<file path="src/rtl/textbuffer_if.sv">
// Byte-stream handshake into the text buffer: the producer drives data/valid,
// and the buffer answers with ready.
interface textbuffer_if;
    logic [7:0] data;
    logic       valid;
    logic       ready;

    modport master (output data, output valid, input ready);
    modport slave  (input data, input valid, output ready);
endinterface

</file>
<file path="src/rtl/textbuffer.sv">
// Character buffer ahead of the textbox renderer. Incoming bytes edit a shadow
// line, and that line is copied to the display array once per frame, so a half-written line is never shown.
//
// state   | meaning
// --------+-----------------------------------------------------------
// S_IDLE  | ready for bytes; edits shadow and commits on frame
// S_CLEAR | wipes one shadow cell per cycle; input stalled
module textbuffer #(
    parameter int         COLS      = 8,
    parameter logic [7:0] FILL_CHAR = 8'h20
) (
    input  logic                     clk_i,
    input  logic                     reset_i,
    textbuffer_if.slave              in_if,
    input  logic                     frame_i,
    output logic [7:0]               chars_o [COLS],
    output logic [$clog2(COLS)-1:0]  cursor_o,
    output logic                     dirty_o
);

    localparam int CW = $clog2(COLS);
    typedef logic [CW-1:0] idx_t;
    localparam idx_t LAST = idx_t'(COLS - 1);

    typedef enum logic {
        S_IDLE,
        S_CLEAR
    } state_t;

    state_t     state_q;
    logic [7:0] shadow_q [COLS];
    logic [7:0] chars_q  [COLS];
    idx_t       cursor_q;
    idx_t       clr_idx_q;
    logic       dirty_q;
    logic       commit_pending_q;
    logic       ready_q;

    idx_t       cursor_fwd_d;
    idx_t       cursor_back_d;
    logic       accept;
    logic       printable;
    logic       commit;

    // Explicit wrap keeps non-power-of-two widths correct.
    always_comb begin
        cursor_fwd_d  = (cursor_q == LAST) ? '0 : cursor_q + idx_t'(1);
        cursor_back_d = cursor_q - idx_t'(1);
        accept        = in_if.valid && ready_q;
        printable     = (in_if.data >= 8'h20) && (in_if.data <= 8'h7E);
        commit        = (state_q == S_IDLE) && ((frame_i && dirty_q) || commit_pending_q);
    end

    always_ff @(posedge clk_i) begin
        if (reset_i) begin
            for (int i = 0; i < COLS; i++) begin
                shadow_q[i] <= FILL_CHAR;
                chars_q[i]  <= FILL_CHAR;
            end
            state_q          <= S_IDLE;
            cursor_q         <= '0;
            clr_idx_q        <= '0;
            dirty_q          <= 1'b0;
            commit_pending_q <= 1'b0;
            ready_q          <= 1'b1;
        end else begin
            // The commit samples shadow before this edge's write; a byte
            // accepted on the same edge re-sets dirty below.
            if (commit) begin
                chars_q          <= shadow_q;
                dirty_q          <= 1'b0;
                commit_pending_q <= 1'b0;
            end

            unique case (state_q)
                S_IDLE: begin
                    if (accept) begin
                        if (printable) begin
                            shadow_q[cursor_q] <= in_if.data;
                            cursor_q           <= cursor_fwd_d;
                            dirty_q            <= 1'b1;
                        end else if (in_if.data == 8'h08) begin
                            if (cursor_q != '0) begin
                                shadow_q[cursor_back_d] <= FILL_CHAR;
                                cursor_q                <= cursor_back_d;
                                dirty_q                 <= 1'b1;
                            end
                        end else if (in_if.data == 8'h0D) begin
                            cursor_q <= '0;
                        end else if (in_if.data == 8'h0C) begin
                            cursor_q  <= '0;
                            clr_idx_q <= '0;
                            ready_q   <= 1'b0;
                            state_q   <= S_CLEAR;
                        end
                    end
                end
                S_CLEAR: begin
                    shadow_q[clr_idx_q] <= FILL_CHAR;
                    if (frame_i) begin
                        commit_pending_q <= 1'b1;
                    end
                    if (clr_idx_q == LAST) begin
                        dirty_q <= 1'b1;
                        ready_q <= 1'b1;
                        state_q <= S_IDLE;
                    end else begin
                        clr_idx_q <= clr_idx_q + idx_t'(1);
                    end
                end
                default: state_q <= S_IDLE;
            endcase
        end
    end

    assign chars_o     = chars_q;
    assign cursor_o    = cursor_q;
    assign dirty_o     = dirty_q;
    assign in_if.ready = ready_q;

endmodule

</file>
<file path="src/flat_wrapper.sv">
// flat-port wrapper written by rule: the top's interface ports become plain ports
module textbuffer_flat 
#(
    parameter int         COLS      = 8,
    parameter logic [7:0] FILL_CHAR = 8'h20
)
  (clk_i, reset_i, frame_i, chars_o, cursor_o, dirty_o, in_if_data, in_if_valid, in_if_ready);
  textbuffer_if in_if_i ();
  input  logic clk_i;
  input  logic reset_i;
  input  logic frame_i;
  output logic [7:0] chars_o[COLS];
  output logic [$clog2(COLS)-1:0] cursor_o;
  output logic dirty_o;
  input wire logic [$bits(in_if_i.data)-1:0] in_if_data;
  input wire logic [$bits(in_if_i.valid)-1:0] in_if_valid;
  output wire logic [$bits(in_if_i.ready)-1:0] in_if_ready;
  assign in_if_i.data = in_if_data;
  assign in_if_i.valid = in_if_valid;
  assign in_if_ready = in_if_i.ready;
  textbuffer #(.COLS(COLS), .FILL_CHAR(FILL_CHAR)) u_core (.clk_i(clk_i), .reset_i(reset_i), .in_if(in_if_i), .frame_i(frame_i), .chars_o(chars_o), .cursor_o(cursor_o), .dirty_o(dirty_o));
endmodule
</file>
<file path="config.mk">
export PLATFORM = ihp-sg13g2
export DESIGN_NAME = textbuffer_flat
export DESIGN_NICKNAME = d
export VERILOG_FILES = /design/src/rtl/textbuffer_if.sv /design/src/rtl/textbuffer.sv /design/src/flat_wrapper.sv
export SDC_FILE = /design/constraint.sdc
export NUM_CORES = 1
export LEC_CHECK = 0
export ABC_AREA = 1
export ABC_CLOCK_PERIOD_IN_PS = 1600
export BUFFER_PORTS_ARGS = -buffer_cell sg13g2_buf_2
export CAP_MARGIN = 20
export CORE_UTILIZATION = 39
export CTS_BUF_LIST = sg13g2_buf_8
export DETAILED_ROUTE_END_ITERATION = 12
export GPL_TIMING_DRIVEN = 1
export PLACE_DENSITY = 0.64
export SLEW_MARGIN = 30
export SYNTH_ARGS = -nofsm -noshare
export SYNTH_HDL_FRONTEND = slang
export SYNTH_SLANG_ARGS = --single-unit
</file>
<file path="constraint.sdc">
create_clock -name clk_i -period 1.6 [get_ports clk_i]
set_input_delay 0.16 -clock clk_i [delete_from_list [all_inputs] [get_ports clk_i]]
set_output_delay 0.16 -clock clk_i [all_outputs]
set_load 0.1 [all_outputs]
</file>
==> results of run 1 <==
-- final cells by class --
class | count | share of cell area (%)
multi-input combinational | 675 | 34.05
sequential | 138 | 40.41
tie | 138 | 5.986
timing repair buffer | 176 | 8.817
inverter | 100 | 3.503
clock buffer | 49 | 6.908
clock inverter | 10 | 0.3253
-- kinds of logic (layout without fill, tap and decap cells) --
kind of cell    after synthesis  count (layout)  synth area share [%]
simple gates                410             410                 23.73
other cells                   1             138               0.05261
buf+inv                     165             335                 9.641
flops                       138             138                 49.01
xor+xnor                      1               1                0.1052
compound gates              264             264                 17.47
-- where the power goes --
group / internal, mW / switching, mW / total [mW]
combinational: 0.194 / 0.632 / 0.826
clock: 2.26 / 1.13 / 3.39
sequential: 4.80 / 0.0459 / 4.84
total: 7.24 / 1.81 / 9.06
-- critical path, stage by stage, from the launching register on --
cell and delay, ns:
dfrbpq_1 0.27, buf_1 0.17, buf_1 0.21, buf_1 0.19, buf_1 0.18, o21ai_1 0.10
a21oi_1 0.14, nor2_1 0.06
-- cell usage after synthesis --
library cell / n / area share [%]
nand2_1: 210 / 11
a21oi_1: 142 / 9.3
dfrbpq_1: 138 / 49
o21ai_1: 119 / 7.8
inv_1: 89 / 3.5
nor2_1: 75 / 3.9
nand3_1: 49 / 3.2
buf_1: 27 / 1.4
nor2_2: 20 / 1.6
buf_2: 19 / 1.2
nor2b_1: 15 / 0.99
nor3_1: 13 / 0.85
buf_8: 11 / 1.9
nand2_2: 11 / 0.87
buf_4: 8 / 0.84
nand2b_1: 8 / 0.53
inv_2: 7 / 0.37
and2_1: 5 / 0.33
inv_4: 3 / 0.24
a21oi_2: 2 / 0.21
nand4_1: 2 / 0.16
a21o_1: 1 / 0.092
inv_8: 1 / 0.13
nand3b_1: 1 / 0.092
nor3_2: 1 / 0.12
tiehi: 1 / 0.053
xnor2_1: 1 / 0.11
-- final timing paths --
| kind | from | to | slack (ns) |
|---|---|---|---|
| worst min-delay path | reset_i | u_core.shadow_q[23]$_SDFFE_PP0P_ | 0.08 |
| worst max register to register | u_core.state_q$_SDFF_PP0_ | u_core.shadow_q[30]$_SDFFE_PP0P_ | 0.17 |
| worst min register to register | u_core.shadow_q[15]$_SDFFE_PP0P_ | u_core.shadow_q[15]$_SDFFE_PP0P_ | 0.28 |
| worst max-delay path | u_core.state_q$_SDFF_PP0_ | u_core.shadow_q[30]$_SDFFE_PP0P_ | 0.17 |
-- stage by stage --
| stage | setup WS (ns) | hold slack, ns | cell area (um^2) | total power [mW] |
|---|---|---|---|---|
| floorplan | 0.04406 | 0.2557 | 14790 | 5.516 |
| global placement | 0.09443 | 0.2711 | 15510 | 5.693 |
| detailed placement | 0.09253 | 0.2714 | 15510 | 5.700 |
| CTS | 0.1709 | 0.05156 | 16720 | 9.106 |
| global route | 0.04630 | 0.05956 | 16730 | 9.355 |
| finish | 0.1653 | 0.08174 | 16730 | 9.059 |
-- sequential cells by signal, indices dropped and copies added, names as in the netlist --
register                 count
u_core.cursor_o              3
u_core.in_if.ready           1
u_core.chars_o              64
u_core.dirty_o               1
u_core.shadow_q             64
u_core.state_q               1
u_core.commit_pending_q      1
u_core.clr_idx_q             3
-- routing by layer --
layer | part of all wire, % | GRT usage [%] | up-vias
Metal5 | 0.12 | 0 | -
Metal4 | 2.3 | 0 | 3
Metal3 | 44 | 12.72 | 120
Metal2 | 54 | 19.39 | 2999
Metal1 | - | - | 3746
==> flow_summary.json, run 1 <==
{
  "dr_wl_metal3_um": 12590,
  "initial_utilization_pct": 39.68,
  "clock_path_buffers": 3,
  "multiInputGateArea_um2": 5697,
  "wl_per_cell_um": 22.27,
  "clkTransAtPathRegs_ns": 0.03,
  "core_um2": 34760,
  "leakagePower_nw": 1194,
  "grt_pass1_vias": 6877,
  "required_ns": 1.78,
  "avgSynthCellArea_um2": 14.09,
  "vias_per_cell": 5.341,
  "fin_cells": 1286,
  "n_antenna_cell": 0,
  "synth.distinct_cells": 27,
  "synth_cells": 979,
  "fill_cells": 2129,
  "setup_tns_ns": 0,
  "route.vias.total": 6868,
  "finalSetupViolations": 0,
  "synth_seq_cells": 138,
  "globalRoute.totalOverflow": 0,
  "worstSkewPairLatency_ns": 0.30,
  "h-tree-depth": 5,
  "fin_skew_ns": 0.005827,
  "fin_crit_sh_pct": 89.67,
  "drt-total-wl_um": 28640,
  "vdd_ir_drop_max_mv": 12.16,
  "seqCellArea_um2": 6760,
  "gp_congestion": 0.4648,
  "syn2layout_area_growth_pct": 21.28,
  "postCtsHoldBufs": 0,
  "cts_buffers": 49,
  "final_common_cell": "nand2_1",
  "failed_checks": "fanout limit",
  "nets": 1290,
  "finalMaxSlewViolations": 0,
  "crit_fanout": 8,
  "ff2ff_path_depth": 7,
  "drive_above_1_share_pct": 14.31,
  "fin_crit_ns": 1.435,
  "post_cts_resized": 0,
  "grt_max_degree": 17,
  "root_buffer": "buf_8",
  "slew_headroom_pct": 85.60,
  "wl_metal4_um": 662,
  "drtIter0Drc": 356,
  "outcome": "finished, violations left",
  "io_buffers": 80,
  "hold_violations": 0,
  "final_core_utilization_pct": 48.13,
  "start_kind": "flip-flop",
  "dp.cells": 1226,
  "final_cell_mix": "nand2_1 (210), a21oi_1 (142), dfrbpq_1 (138), tiehi (138), o21ai_1 (119)",
  "holdPathStages": 2,
  "dieArea_um2": 49760,
  "power_density_nw_per_um2": 541.4,
  "rsz0062_at_grt": "no",
  "timing_worst_slew_pin_value_ns": 0.3610,
  "ys_seq_area_share_pct": 49.01,
  "std_cell_rows": 49,
  "crit_path_end_kind": "flip-flop",
  "cts_tree": "built",
  "fanout_violations": 1,
  "grt_pass1_wl_um": 45040,
  "pin_count": 81,
  "ys_warn_count": 1,
  "hold_path_class": "input port to flip-flop",
  "die_x_um": 223.1,
  "ant_nets": 0,
  "dr.pass1.iters": 5,
  "routedLengthmetal2_um": 15350,
  "die_h_um": 223.1,
  "postCtsSetupBuffers": 0,
  "grt_antenna_before_repair": 0,
  "hpwl_um": 22180,
  "drc_errors": 0,
  "clock.fmax_ghz": 0.6970,
  "taps": 0,
  "grt.total_usage_pct": 7.867,
  "path_class": "flip-flop to flip-flop",
  "maxCapViolations": 0,
  "netlist_area_um2": 13790,
  "cts_sinks": 138,
  "arrival_ns": 1.62
}
Note: power is estimated with default switching activity, not from simulation.
==> run 2: changes to the inputs <==
==> constraint.sdc (replaced) <==
create_clock -name clk_i -period 1.6 [get_ports clk_i]
set_input_delay 0.32 -clock clk_i [delete_from_list [all_inputs] [get_ports clk_i]]
set_output_delay 0.32 -clock clk_i [all_outputs]
set_load 0.1 [all_outputs]
==> run 2 against run 1 <==
Compared with the run above:
- the run still ends with fanout limit unresolved
- cell count is 0.78% higher
- clock-buffer cell count stayed put
- largest power group unchanged
- critical path type unchanged
- clock skew is 0.0085 ns higher
==> flow_summary.json, run 2 (synthesized netlist as in run 1, its figures left out) <==
{
  "power_density_nw_per_um2": 539.2,
  "grt_pass1_wl_um": 45110,
  "fin_crit_ns": 1.359,
  "worstSkewPairLatency_ns": 0.31,
  "drive_above_1_share_pct": 14.51,
  "cts_buffers": 49,
  "grt.total_usage_pct": 7.816,
  "drt-total-wl_um": 28520,
  "drtIter0Drc": 293,
  "root_buffer": "buf_8",
  "placed_cell_area_um2": 15630,
  "reg2reg_from": "u_core.state_q$_SDFF_PP0_",
  "timing.rr.end": "u_core.shadow_q[32]$_SDFFE_PP0P_",
  "die_x_um": 223.1,
  "setup_ws_ns": 0.2410,
  "clock.fmax_ghz": 0.7359,
  "final_cell_area_um2": 16840,
  "grt_pass1_vias": 6942,
  "start_kind": "flip-flop",
  "route.vias.total": 6843,
  "hpwl_um": 22070,
  "outcome": "finished, violations left",
  "worst-path-stages": 8,
  "die_h_um": 223.1,
  "clock_path_buffers": 3,
  "slowest_delay_ns": 0.30,
  "crit_path_end_kind": "flip-flop",
  "cts_tree": "built",
  "vdd_ir_drop_max_mv": 15.61,
  "crit_slowest_cell": "dfrbpq_1",
  "grt_max_degree": 17,
  "nets": 1300,
  "fanout_violations": 1,
  "timing_worst_slew_pin_value_ns": 0.5692,
  "n_antenna_cell": 0,
  "slew_headroom_pct": 77.30,
  "required_ns": 1.77,
  "path_class": "flip-flop to flip-flop",
  "wl_per_cell_um": 22.01,
  "crit_chain": "inv_2, nand3_1, buf_2, buf_1, nand3_1, a21oi_1, nand2_1, a21oi_1",
  "vias_per_cell": 5.280,
  "final_cell_mix": "nand2_1 (210), a21oi_1 (142), dfrbpq_1 (138), tiehi (138), o21ai_1 (119)",
  "path_delay_family": "buffers and inverters",
  "crit_fanout": 8,
  "initial_utilization_pct": 39.68,
  "maxCapViolations": 0,
  "regToRegSetupSlack_ns": 0.24,
  "final_core_utilization_pct": 48.43,
  "final_common_cell": "nand2_1",
  "post_cts_resized": 0,
  "timing.hold.ws_ns": 0.2434,
  "drc_errors": 0,
  "postCtsSetupBuffers": 0,
  "multiInputGateArea_um2": 5697,
  "leakagePower_nw": 1186,
  "globalRoute.totalOverflow": 0,
  "syn2layout_area_growth_pct": 22.04,
  "finalSetupViolations": 0,
  "failed_checks": "fanout limit",
  "dr.pass1.iters": 4,
  "fill_cells": 2151,
  "ant_nets": 0,
  "seqCellArea_um2": 6760,
  "arrival_ns": 1.52,
  "finalMaxSlewViolations": 0,
  "std_cell_rows": 49,
  "ff2ff_path_depth": 8,
  "post-place-ws_ns": 0.006463,
  "cp.buffers_inverters": 3,
  "fin_crit_sh_pct": 84.93,
  "hold_path_end": "u_core.commit_pending_q$_SDFF_PP0_",
  "fin_skew_ns": 0.01432,
  "hold_path_class": "input port to flip-flop",
  "fin_cells": 1296,
  "h-tree-depth": 5,
  "postCtsHoldBufs": 0,
  "gp_congestion": 0.4681,
  "holdPathStages": 3,
  "pin_count": 81,
  "taps": 0,
  "dp.cells": 1237,
  "hold_violations": 0,
  "rsz0062_at_grt": "no",
  "dieArea_um2": 49760,
  "core_um2": 34760,
  "hp-start": "frame_i",
  "io_buffers": 80,
  "cts_sinks": 138,
  "clkTransAtPathRegs_ns": 0.03,
  "grt_antenna_before_repair": 0
}
-- run 2: cell count changes in the layout (fill, tap and decap cells not counted) --
cell	before	now
buf_4	1	3
buf_8	51	52
buf_2	87	88
buf_1	86	92
-- run 2: area by class of cell --
class                   count  share of cell area (%)
clock inverters            10                  0.3233
repair buffers            186                   9.387
clock buffers              49                   6.865
flip-flops and latches    138                   40.16
multi-input cells         675                   33.84
inverters                 100                   3.481
tie cells                 138                   5.949
-- run 2: worst max path at each step --
stage	start	to	slack, ns
after floorplan	u_core.cursor_o[0]$_SDFFE_PP0P_	u_core.shadow_q[48]$_SDFFE_PP0P_	0.04
after global placement	in_if_data[0]	u_core.shadow_q[18]$_SDFFE_PP0P_	-0.004
after detailed placement	in_if_data[0]	u_core.shadow_q[18]$_SDFFE_PP0P_	0.006
after CTS	u_core.state_q$_SDFF_PP0_	u_core.shadow_q[52]$_SDFFE_PP0P_	0.23
after global routing	u_core.state_q$_SDFF_PP0_	u_core.shadow_q[20]$_SDFFE_PP0P_	0.08
final	u_core.state_q$_SDFF_PP0_	u_core.shadow_q[32]$_SDFFE_PP0P_	0.24
-- run 2: report_power, final --
part,switching [mW],internal [mW]
Sequential,0.0446,4.80
Combinational,0.630,0.199
Clock,1.15,2.26
-- run 2: worst register-to-register path: cells and delay by family, from the launching register on --
family	cells	stage delay, ns
flip-flops	1	0.30
AO/OA/AOI/OAI	2	0.18
AND/OR/NAND/NOR	3	0.28
buffers and inverters	3	0.48
-- run 2: layer usage --
layer	vias to the layer above	wire, um	global-route usage [%]
Metal5	-	0	0
Metal3	90	12520	12.63
Metal1	3770	-	-
Metal2	2983	15380	19.15
Metal4	0	626	0.1238
-- run 2: per-stage QoR --
| step | setup TNS [ns] | power [mW] |
|---|---|---|
| after global routing | 0 | 9.406 |
| after floorplan | 0 | 5.516 |
| final | 0 | 9.078 |
| after detailed placement | 0 | 5.706 |
| after CTS | 0 | 9.144 |
| after global placement | -0.005602 | 5.698 |
